**src/rtl/slant_link_pkg.sv**
```systemverilog
// Shared definitions for the slant link: sync patterns, sync length,
// transmitter state encoding and default frame geometry.
package slant_link_pkg;

  localparam int SYNC_LEN      = 24;
  localparam int BIT_CLKS_DEF  = 25;
  localparam int LINE_SYMS_DEF = 160;
  localparam int LINES_DEF     = 480;

  localparam logic [23:0] FRAME_EVEN = 24'haab155;
  localparam logic [23:0] FRAME_ODD  = 24'haa8d55;
  localparam logic [23:0] HSYNC      = 24'h000055;

  typedef enum logic [1:0] {
    ST_IDLE,
    ST_FSYNC,
    ST_DATA,
    ST_LSYNC
  } link_state_t;

  // Sync patterns go out MSB first: symbol 0 carries bit 23.
  function automatic logic sync_bit(input logic [23:0] pattern, input logic [4:0] idx);
    return pattern[5'(SYNC_LEN - 1) - idx];
  endfunction

endpackage

```
**src/rtl/slant_symbol_timer.sv**
```systemverilog
// Symbol period counter. Runs 0..BIT_CLKS-1 while a frame is active and
// parks at zero otherwise, so the first symbol of a frame gets a full period.
module slant_symbol_timer
  import slant_link_pkg::*;
#(
  parameter int BIT_CLKS = BIT_CLKS_DEF
) (
  input  logic clk,
  input  logic rst,
  input  logic run,
  output logic sym_wrap,
  output logic fetch,
  output logic capture
);

  localparam int CNT_W = $clog2(BIT_CLKS);
  localparam logic [CNT_W-1:0] LAST  = CNT_W'(BIT_CLKS - 1);
  localparam logic [CNT_W-1:0] FETCH = CNT_W'(BIT_CLKS - 2);

  logic [CNT_W-1:0] count;

  // Free-running symbol counter, cleared whenever no frame is in flight.
  // NOTE: clocked state uses non-blocking assignments so every flop samples pre-edge values.
  always_ff @(posedge clk) begin
    if (rst || !run) begin
      count <= '0;
    end else if (count == LAST) begin
      count <= '0;
    end else begin
      count <= count + 1'b1;
    end
  end

  assign sym_wrap = run && (count == LAST);
  assign fetch    = run && (count == FETCH);
  assign capture  = run && (count == LAST);

endmodule

```
**src/rtl/slant_transmitter.sv**
```systemverilog
// Drone-side slant symbol transmitter: frame sync, then per line a block of
// interleaved Y/C data symbols, with a line sync ahead of every line but the first.
module slant_transmitter #(
  parameter int          BIT_CLKS   = slant_link_pkg::BIT_CLKS_DEF,
  parameter int          LINE_SYMS  = slant_link_pkg::LINE_SYMS_DEF,
  parameter int          LINES      = slant_link_pkg::LINES_DEF,
  parameter logic [23:0] FRAME_EVEN = slant_link_pkg::FRAME_EVEN,
  parameter logic [23:0] FRAME_ODD  = slant_link_pkg::FRAME_ODD,
  parameter logic [23:0] HSYNC      = slant_link_pkg::HSYNC
) (
  input  logic        clk,
  input  logic        rst,
  input  logic        Start,
  output logic        Busy,
  output logic        FrameOdd,
  output logic        TxRead,
  output logic [15:0] TxAddr,
  input  logic [4:0]  TxYData,
  input  logic [4:0]  TxCData,
  output logic [5:0]  Send0Data
);

  import slant_link_pkg::SYNC_LEN, slant_link_pkg::sync_bit, slant_link_pkg::link_state_t,
         slant_link_pkg::ST_IDLE, slant_link_pkg::ST_FSYNC, slant_link_pkg::ST_DATA,
         slant_link_pkg::ST_LSYNC;

  localparam int IDX_W  = $clog2((LINE_SYMS > SYNC_LEN) ? LINE_SYMS : SYNC_LEN);
  localparam int LINE_W = $clog2(LINES + 1);
  localparam logic [IDX_W-1:0]  LAST_SYNC = IDX_W'(SYNC_LEN - 1);
  localparam logic [IDX_W-1:0]  LAST_DATA = IDX_W'(LINE_SYMS - 1);
  localparam logic [LINE_W-1:0] LAST_LINE = LINE_W'(LINES - 1);
  localparam logic [15:0]       LINE_STEP = 16'(LINE_SYMS / 2);

  link_state_t       state, state_nx;
  logic [IDX_W-1:0]  idx, idx_nx;          // symbol index within the current block
  logic [LINE_W-1:0] line, line_nx;        // line of the current or upcoming data block
  logic [15:0]       line_base, base_nx;   // line * (LINE_SYMS/2)
  logic              frame_odd, odd_nx;
  logic [5:0]        send, send_nx;

  logic              sym_wrap, fetch, capture;
  logic              next_is_data;
  logic [IDX_W-1:0]  next_sym;
  logic [4:0]        sample;
  logic [23:0]       fsync_pat, sync_pat;

  slant_symbol_timer #(.BIT_CLKS(BIT_CLKS)) u_timer (
    .clk      (clk),
    .rst      (rst),
    .run      (Busy),
    .sym_wrap (sym_wrap),
    .fetch    (fetch),
    .capture  (capture)
  );

  // Frame parity only changes between frames, so it selects a stable pattern for the whole FSYNC.
  assign fsync_pat = frame_odd ? FRAME_ODD : FRAME_EVEN;
  assign sync_pat  = (state == ST_FSYNC) ? fsync_pat : HSYNC;

  // Look ahead to the symbol that loads at the next wrap, for fetching and data selection.
  always_comb begin
    next_is_data = 1'b0;
    next_sym     = '0;
    case (state)
      ST_FSYNC, ST_LSYNC: next_is_data = (idx == LAST_SYNC);
      ST_DATA: begin
        next_is_data = (idx != LAST_DATA);
        next_sym     = idx + 1'b1;
      end
      default: ;
    endcase
  end

  assign sample = next_sym[0] ? TxCData : TxYData;
  assign TxRead = fetch && next_is_data;
  assign TxAddr = line_base + 16'(next_sym >> 1);

  // Next-state logic: block sequencing on symbol wraps and the sync symbol to load.
  // NOTE: every output of this block gets a default first, so no path can infer a latch.
  always_comb begin
    state_nx = state;
    idx_nx   = idx;
    line_nx  = line;
    base_nx  = line_base;
    odd_nx   = frame_odd;
    send_nx  = send;
    unique case (state)
      ST_IDLE: begin
        send_nx = '0;
        if (Start) begin
          state_nx = ST_FSYNC;
          idx_nx   = '0;
          line_nx  = '0;
          base_nx  = '0;
          send_nx  = {sync_bit(fsync_pat, 5'd0), 5'b0};
        end
      end
      ST_FSYNC, ST_LSYNC: begin
        if (sym_wrap) begin
          if (idx == LAST_SYNC) begin
            state_nx = ST_DATA;
            idx_nx   = '0;
          end else begin
            idx_nx  = idx + 1'b1;
            send_nx = {sync_bit(sync_pat, idx_nx[4:0]), 5'b0};
          end
        end
      end
      ST_DATA: begin
        if (sym_wrap) begin
          if (idx == LAST_DATA) begin
            idx_nx = '0;
            if (line == LAST_LINE) begin
              state_nx = ST_IDLE;
              line_nx  = '0;
              base_nx  = '0;
              odd_nx   = ~frame_odd;
              send_nx  = '0;
            end else begin
              state_nx = ST_LSYNC;
              line_nx  = line + 1'b1;
              base_nx  = line_base + LINE_STEP;
              send_nx  = {sync_bit(HSYNC, 5'd0), 5'b0};
            end
          end else begin
            idx_nx = idx + 1'b1;
          end
        end
      end
      default: state_nx = ST_IDLE;
    endcase
    // Pixel data fetched two counts earlier lands on the wire at the wrap.
    if (capture && next_is_data) begin
      send_nx = {1'b0, sample};
    end
  end

  // State, counters, frame parity and the registered symbol output.
  always_ff @(posedge clk) begin
    if (rst) begin
      state     <= ST_IDLE;
      idx       <= '0;
      line      <= '0;
      line_base <= '0;
      frame_odd <= 1'b0;
      send      <= '0;
    end else begin
      state     <= state_nx;
      idx       <= idx_nx;
      line      <= line_nx;
      line_base <= base_nx;
      frame_odd <= odd_nx;
      send      <= send_nx;
    end
  end

  assign Busy      = (state != ST_IDLE);
  assign FrameOdd  = frame_odd;
  assign Send0Data = send;

endmodule

```
**config.mk**
```make
export PLATFORM = asap7
export DESIGN_NAME = slant_transmitter
export DESIGN_NICKNAME = d
export VERILOG_FILES = /design/src/rtl/slant_link_pkg.sv /design/src/rtl/slant_symbol_timer.sv /design/src/rtl/slant_transmitter.sv
export SDC_FILE = /design/constraint.sdc
export NUM_CORES = 1
export LEC_CHECK = 0
export BUFFER_PORTS_ARGS = -buffer_cell BUFx2_ASAP7_75t_R
export CORE_ASPECT_RATIO = 1.4
export CORE_MARGIN = 1.5
export CORE_UTILIZATION = 59
export CORNER = BC
export DETAILED_ROUTE_END_ITERATION = 12
export GPL_TIMING_DRIVEN = 0
export HOLD_SLACK_MARGIN = 6.0
export PLACE_DENSITY = 0.93
export SLEW_MARGIN = 20
export SYNTH_ARGS = -nofsm -noshare
export SYNTH_HDL_FRONTEND = slang
export SYNTH_SLANG_ARGS = --single-unit
```
**constraint.sdc**
```tcl
# times in ps, capacitances in fF
create_clock -name clk -period 300 [get_ports clk]
set_clock_uncertainty 10 [all_clocks]
set_input_delay 30 -clock clk [delete_from_list [all_inputs] [get_ports clk]]
set_output_delay 30 -clock clk [all_outputs]
set_load 0.5 [all_outputs]
```
==> results of run 1 <==
[repair_timing]
action	in CTS	in global routing
hold buffers	2	4
setup buffers	13	4
resized for setup	11	6
endpoints found under the setup margin	9	12
pin swaps	12	7
endpoints found under the hold margin	2	4
[power by group]
group,leakage (nW),switching [W],internal (W),total [W]
combinational,25.8,0.0000634,0.0000493,0.000113
clock,0.946,0.0000735,0.0000938,0.000167
sequential,7.17,0.00000496,0.000224,0.000229
total,33.9,0.000142,0.000367,0.000509
[logic make-up after synthesis]
group | Yosys count | synth area share, %
simple gates | 131 | 29.1
flops | 43 | 30.5
buf+inv | 54 | 8.12
xor+xnor | 25 | 9.75
fa+ha+maj | 1 | 0.319
compound gates | 82 | 22.2
[layer usage]
layer,wire (um),up-vias,share of wire [%]
M6,0,0,0
M3,475,221,57
M4,74,34,8.9
M2,255,1743,31
M1,-,1302,-
M5,30,0,3.6
M7,0,-,0
[worst paths after layout]
path / cells after the start / slack (ps) / endpoint / startpoint
max: 10 / -24 / TxAddr[15] / idx[0]
max reg2reg: 9 / 23 / line_base[10] / idx[0]
min: 3 / 8 / Send0Data[1] / TxYData[1]
min reg2reg: 1 / 31 / line_base[12] / line_base[12]
[cells in the mapped netlist]
cell      instances  area (sq um)
AOI211x1          3         0.525
AND3x1           25          2.19
OAI21x1          18          2.10
OR2x2             4         0.350
BUFx2            20          1.46
XOR2x2           15          2.41
INVx1            29          1.27
AOI21x1          12          1.40
OR3x2             1         0.102
MAJx2             1         0.131
AO32x1            7         0.816
BUFx6f            3         0.437
NOR2x1            8         0.700
OR4x1            11          1.12
AO21x1           25          2.19
AOI221x1          1         0.204
BUFx3             2         0.175
OR3x1            29          2.54
NOR3x1            1         0.160
AO221x1           1         0.146
OA21x2            8         0.816
AND5x1            2         0.233
OA211x2           6         0.700
AND2x2           22          1.92
XNOR2x2          10          1.60
NAND2x1          17          1.49
OA31x2            1         0.219
OR5x1             4         0.467
AND4x1            7         0.714
DFFHQNx1         43          12.5
[final cells by class]
class	count	area, sq um
multi-input combinational	239	25.3
fill	324	19.2
sequential	43	12.6
timing repair buffer	58	4.71
tap	72	2.10
buffer	24	2.00
inverter	29	1.27
clock buffer	8	1.11
[worst register-to-register path: stages (launching register included)]
cell      delay, ps
DFFHQNx1         42
BUFx6f           17
OR5x1            30
BUFx6f           17
OR3x1            30
OA31x2           23
BUFx3            21
OR3x2            35
XOR2x2           28
AND2x2           14
[registers in the layout (all words and copies together) (netlist names)]
signal and cells:
Send0Data 6, idx 8, FrameOdd 1, state 2, u_timer.count 5, line 9
line_base 12
[per-stage QoR]
step	hold WS (ps)	TNS [ps]	setup WS [ps]	util (%)	cells
5_1_grt	7.01	-246	-32.5	71.8	473
4_1_cts	6.62	-191	-26.7	71.1	467
2_1_floorplan	28.7	0	18.7	-	336
3_3_place_gp	29.8	-4.90	-4.90	67.2	444
6_report	7.67	-166	-24.1	71.8	473
3_5_place_dp	30.8	-6.61	-6.61	67.2	444
==> summary.md, run 1 <==
| Metric | Value |
|---|---|
| RSZ-0062 raised after global routing | `yes` |
| Standard-cell rows | `36` |
| Die Width | `10.1 um` |
| Pin count of the biggest net entering global routing | `14` |
| CTS Sinks | `43` |
| DRC errors left | `0` |
| Min-Delay Path Class | `primary input to flop` |
| CTS H-tree depth | `2` |
| Final Max Tran Viols | `0` |
| Failing checks | `setup timing` |
| CP dominant cell by count | `BUFx6f` |
| Worst path slowest cell | `DFFHQNx1` |
| I/O Buffers | `36` |
| Netlist cell types | `30` |
| ANT cells | `0` |
| Area of the die | `129 sq um` |
| Min Tclk post-route | `324 ps` |
| Routing usage on M4 | `1.96%` |
| Crit path cell chain | `BUFx6f -> OR5x1 -> BUFx6f -> AOI211x1 -> AND3x1 -> AOI221x1 -> BUFx6f -> OR5x1 -> XOR2x2 -> BUFx3` |
| WL final | `835 um` |
| Post-synthesis cell count | `336` |
| Total power | `0.000509 W` |
| Final count of hold timing violations | `0` |
| CTS root buffer | `BUFx2` |
| Post-route cell area | `49.0 sq um` |
| Critical Path RT | `260 ps` |
| Status | `complete, but fails checks` |
| Setup Crit Path Kind | `flop to primary output` |
| CTS tree | `done` |
| Leakage | `33.9 nW` |
| Final setup fails | `9` |
| Grt ovf | `0` |
| Longest Clk Path Bufs | `2` |
| Drt pass-1 iters | `2` |
| Seq/Total Area, Yosys | `30.5%` |
| Critical Path Fanout Max | `8` |
| Vias in the first global route | `3,122` |
| Net Count, Synth | `349` |
| Initial core utilization | `60.3%` |
| Crit path arrival time | `284 ps` |
| Total track usage | `8.02%` |
| Final WS setup | `-24.1 ps` |
| Latest clock arrival within the worst-skew pair | `41 ps` |
| Drt wl/cell | `1.77 um` |
| M3 Usage GRT | `19.2%` |
| Slew headroom | `84.3%` |
| Commonest non-fill, non-tap cells in the layout | `BUFx2, DFFHQNx1, INVx1, OR3x1` |
| Critical Path Start Type | `flop` |
| Worst-Margin Slew | `50.3 ps` |
| Synthesized flop and latch total | `43` |
| CTS Buf Count | `5` |
| Crit path largest cell delay | `42 ps` |
| IO Pins | `38` |
| Core area | `68.2 sq um` |
| Post-Syn Area | `41.1 sq um` |
| First-pass GRT wire length | `1370 um` |
| Post-place instance area | `45.8 sq um` |
| Dpl hpwl | `626 um` |
| Power Density | `10,400 nW/um^2` |
| Area Overhead vs Synth | `19.2%` |
| Max Freq | `3090 MHz` |
| Starting DRT DRC Count | `72` |
| Synth warn | `1` |
| M2 GRT Util | `14.5%` |
| Antenna Nets Post-Route | `0` |
| Via count | `3,300` |
| Busiest layer in global routing | `M3` |
| Crit share post-route | `108%` |
| Gpl congestion | `0.548` |
| Max-cap violations | `0` |
| Layout cell share with drive strength beyond 1 | `40.1%` |
| Cell family with most CP delay | `simple AND/OR/NAND/NOR gates` |
| Commonest non-fill, non-tap cell in the layout | `BUFx2` |
| Crit. End Element | `primary output` |
| Maximum VDD drop | `0.00286 V` |
| Avg Cell Area, Syn | `0.122 sq um` |
| Vias per Instance | `6.98` |
| Worst path bufs/invs | `4` |
| Register clock-pin slew on the reported worst setup and hold paths | `31 ps` |
| Layout Nets | `413` |
| Die height | `12.9 um` |
(Power assumes the default switching activity.)
==> run 2: changes to the inputs <==
- ABC_AREA: unset -> 1
- CORE_UTILIZATION: 59 -> 39
- PLACE_DENSITY: 0.93 -> 0.7
==> run 2 against run 1 <==
The run still ends with setup timing unresolved. Synthesized area is 5.0% higher. Via count is 5.5% lower. Core utilization down 24 points. Final cell count is 9.3% higher. Combinational power is 96% higher. Wire length is 0.48% higher. Largest cell class unchanged. Largest power group unchanged. Highest routed layer unchanged.
==> summary.md, run 2 <==
| Metric | Value |
|---|---|
| Status | `complete, but fails checks (unchanged)` |
| Failing checks | `setup timing (unchanged)` |
| I/O Buffers | `37 (was 36)` |
| Net Count, Synth | `375 (was 349)` |
| IO Pins | `38 (unchanged)` |
| Netlist cell types | `32 (was 30)` |
| Leakage | `33.5 nW (was 33.9 nW)` |
| Synth top cells by count | `INVx1, DFFHQNx1, NAND2x1 (was DFFHQNx1, INVx1, OR3x1)` |
| CTS H-tree depth | `2 (unchanged)` |
| Starting DRT DRC Count | `76 (was 72)` |
| Crit path arrival time | `271 ps (was 284 ps)` |
| Post-Syn Area | `43.2 sq um (was 41.1 sq um)` |
| Synth warn | `1 (unchanged)` |
| Worst slack at placement | `-5.24 ps (was -6.61 ps)` |
| Final Max Tran Viols | `0 (unchanged)` |
| Largest regs | `line_base: 12 flops, line: 9 flops, idx: 8 flops (unchanged)` |
| Commonest non-fill, non-tap cell in the layout | `INVx1 (was BUFx2)` |
| Commonest non-fill, non-tap cells in the layout | `INVx1, BUFx2, NAND2x1, DFFHQNx1, AO21x1 (was BUFx2, DFFHQNx1, INVx1, OR3x1)` |
| Vias in the first global route | `3,141 (was 3,122)` |
| Slew headroom | `84.4% (was 84.3%)` |
| Standard-cell rows | `45 (was 36)` |
| Max FFs per register | `12 (unchanged)` |
| Seq/Total Area, Yosys | `29.1% (was 30.5%)` |
| First-pass GRT wire length | `1400 um (was 1370 um)` |
| Synthesized flop and latch total | `43 (unchanged)` |
| Antenna Nets Post-Route | `0 (unchanged)` |
| Via count | `3,119 (was 3,300)` |
| Layout cell share with drive strength beyond 1 | `36.1% (was 40.1%)` |
| Min-Delay Path Class | `primary input to flop (unchanged)` |
| Critical Path RT | `260 ps (about the same)` |
| Longest Clk Path Bufs | `2 (unchanged)` |
| Core area | `108 sq um (was 68.2 sq um)` |
| Ys async rst share | `0% (unchanged)` |
| Routed wl M3 | `443 um (was 475 um)` |
| CTS Buf Count | `5 (unchanged)` |
| Gpl congestion | `0.555 (was 0.548)` |
| Post-synthesis cell count | `362 (was 336)` |
| Drt wl/cell | `1.62 um (was 1.77 um)` |
| Drt pass-1 iters | `4 (was 2)` |
| Reg-to-reg slack, setup | `25 ps (was 23 ps)` |
| Post-route cell area | `51.4 sq um (was 49.0 sq um)` |
| Area of the die | `184 sq um (was 129 sq um)` |
| Layout Nets | `439 (was 413)` |
| Top cells by area, synth | `DFFHQNx1, NAND2x1, XOR2x2 (was DFFHQNx1, OR3x1, XOR2x2)` |
| Total track usage | `5.73% (was 8.02%)` |
| WL final | `839 um (was 835 um)` |
| Pin count of the biggest net entering global routing | `14 (unchanged)` |
| Critical Path Start Type | `flop (unchanged)` |
| Filler cell count | `580 (was 324)` |
| Post-synth top flop | `DFFHQNx1 (unchanged)` |
| RSZ-0062 raised after global routing | `yes (unchanged)` |
| Largest family of logic cells by synthesized area | `simple AND/OR/NAND/NOR gates (unchanged)` |
| DRT M2 WL | `313 um (was 255 um)` |
| Post-synthesis xor/xnor area fraction | `9.36% (was 9.75%)` |
| Max-cap violations | `0 (unchanged)` |
| Final count of hold timing violations | `0 (unchanged)` |
| Adder-cell share of the synthesized area | `0.304% (was 0.319%)` |
| Routed length on M4 | `61 um (was 74 um)` |
| Synth area leader | `DFFHQNx1 (unchanged)` |
| Final setup fails | `8 (was 9)` |
| Maximum VDD drop | `0.00338 V (was 0.00286 V)` |
| Critical Path Fanout Max | `7 (was 8)` |
| CTS tree | `done (unchanged)` |
| CTS root buffer | `BUFx4 (was BUFx2)` |
| Min Tclk post-route | `311 ps (was 324 ps)` |
| Crit share post-route | `104% (was 108%)` |
| Setup Crit Path Kind | `flop to primary output (unchanged)` |
| CTS Sinks | `43 (unchanged)` |
| Worst-Margin Slew | `49.9 ps (was 50.3 ps)` |
| Register clock-pin slew on the reported worst setup and hold paths | `19 ps (was 31 ps)` |
| Dpl hpwl | `639 um (was 626 um)` |
| Max Freq | `3220 MHz (was 3090 MHz)` |
| DRC errors left | `0 (unchanged)` |
| Top reg by flops | `line_base (unchanged)` |
| Vias per Instance | `6.03 (was 6.98)` |
| Die Width | `11.9 um (was 10.1 um)` |
| Post-synth top area share | `29.1% (was 30.5%)` |
| Simple-Gate Fraction of Synth Area | `33.4% (was 29.1%)` |
| Post-place instance area | `48.5 sq um (was 45.8 sq um)` |
| Area Overhead vs Synth | `19.2% (about the same)` |
| Total power | `0.000623 W (was 0.000509 W)` |
| Cell with the most instances after synthesis | `INVx1 (was DFFHQNx1)` |
| Final WS setup | `-11.0 ps (was -24.1 ps)` |
| Power Density | `12,100 nW/um^2 (was 10,400 nW/um^2)` |
| Latest clock arrival within the worst-skew pair | `43 ps (was 41 ps)` |
| Grt ovf | `0 (unchanged)` |
| Setup TNS | `-57.3 ps (was -166 ps)` |
| Avg Cell Area, Syn | `0.119 sq um (was 0.122 sq um)` |
| ANT cells | `0 (unchanged)` |
| Crit. End Element | `primary output (unchanged)` |
| Die height | `15.4 um (was 12.9 um)` |
| Compound-Gate Fraction of Synth Area | `20.1% (was 22.2%)` |
| Initial core utilization | `40.1% (was 60.3%)` |
run 2: cell count changes after synthesis, moves of 13 or more:
| cell | before | now |
|---|---|---|
| BUFx2 | 20 | 7 |
| INVx1 | 29 | 53 |
| NAND2x1 | 17 | 40 |
| NOR2x1 | 8 | 24 |
| OAI21x1 | 18 | 4 |
| OR3x1 | 29 | 1 |
run 2: area by class of cell:
type / count / area, sq um / share of cell area, %
Sequential cell: 43 / 12.6 / 24.5
Clock buffer: 7 / 0.860 / 1.67
Tap cell: 90 / 2.62 / 5.10
Multi-Input combinational cell: 253 / 27.4 / 53.2
Timing Repair Buffer: 57 / 4.51 / 8.76
Buffer: 10 / 0.860 / 1.67
Clock inverter: 1 / 0.0729 / 0.142
Inverter: 56 / 2.52 / 4.91
run 2: worst paths after layout:
check,cells past startpoint,startpoint,to
max,10,idx[0],TxAddr[13]
min,3,rst,line[5]
max reg2reg,10,state[1],line_base[14]
min reg2reg,1,line[0],line[0]
run 2: report_power, final:
group | total, W | switching (W) | internal [W]
sequential | 0.000254 | 0.0000138 | 0.000240
combinational | 0.000222 | 0.000128 | 0.0000936
clock | 0.000146 | 0.0000739 | 0.0000723
total | 0.000623 | 0.000216 | 0.000406
run 2: what timing repair did:
action                                  in CTS  in global routing
resized for setup                           10                  1
hold buffers                                 5                  0
setup buffers                               12                  3
hold endpoints to repair                     5                  0
endpoints found under the setup margin       9                  9
pin swaps                                    6                  2
run 2: critical path, stage by stage (launching register included):
cell      delay [ps]
DFFHQNx1          47
NOR2x2            19
NAND3x2           18
XOR2x2            28
NAND3x1           15
OAI21x1           14
AOI21x1           12
BUFx6f            17
NOR3x1            17
XOR2x1            21
BUFx2             15
run 2: routing by layer:
layer | share of wire, % | GRT usage, %
M2 | 37 | 12.1
M3 | 53 | 12.4
M4 | 7.3 | 1.71
M5 | 2.3 | 1.30
M6 | 0 | 0
M7 | 0 | 0
run 2: cell families (layout without fill, tap and decap cells):
logic type / after synthesis / in the layout
AO/OA/AOI/OAI: 81 / 81
flip-flops: 43 / 43
buffers and inverters: 66 / 131
AND/OR/NAND/NOR: 146 / 146
adder cells (fa/ha/maj): 1 / 1
XOR/XNOR: 25 / 25
run 2: through the flow:
stage	instances	hold slack [ps]	utilization, %
after floorplan	362	28.9	-
after global placement	489	29.8	45.1
after detailed placement	489	30.6	45.1
after CTS	514	6.85	47.5
after global routing	517	9.39	47.8
final	517	9.52	47.8
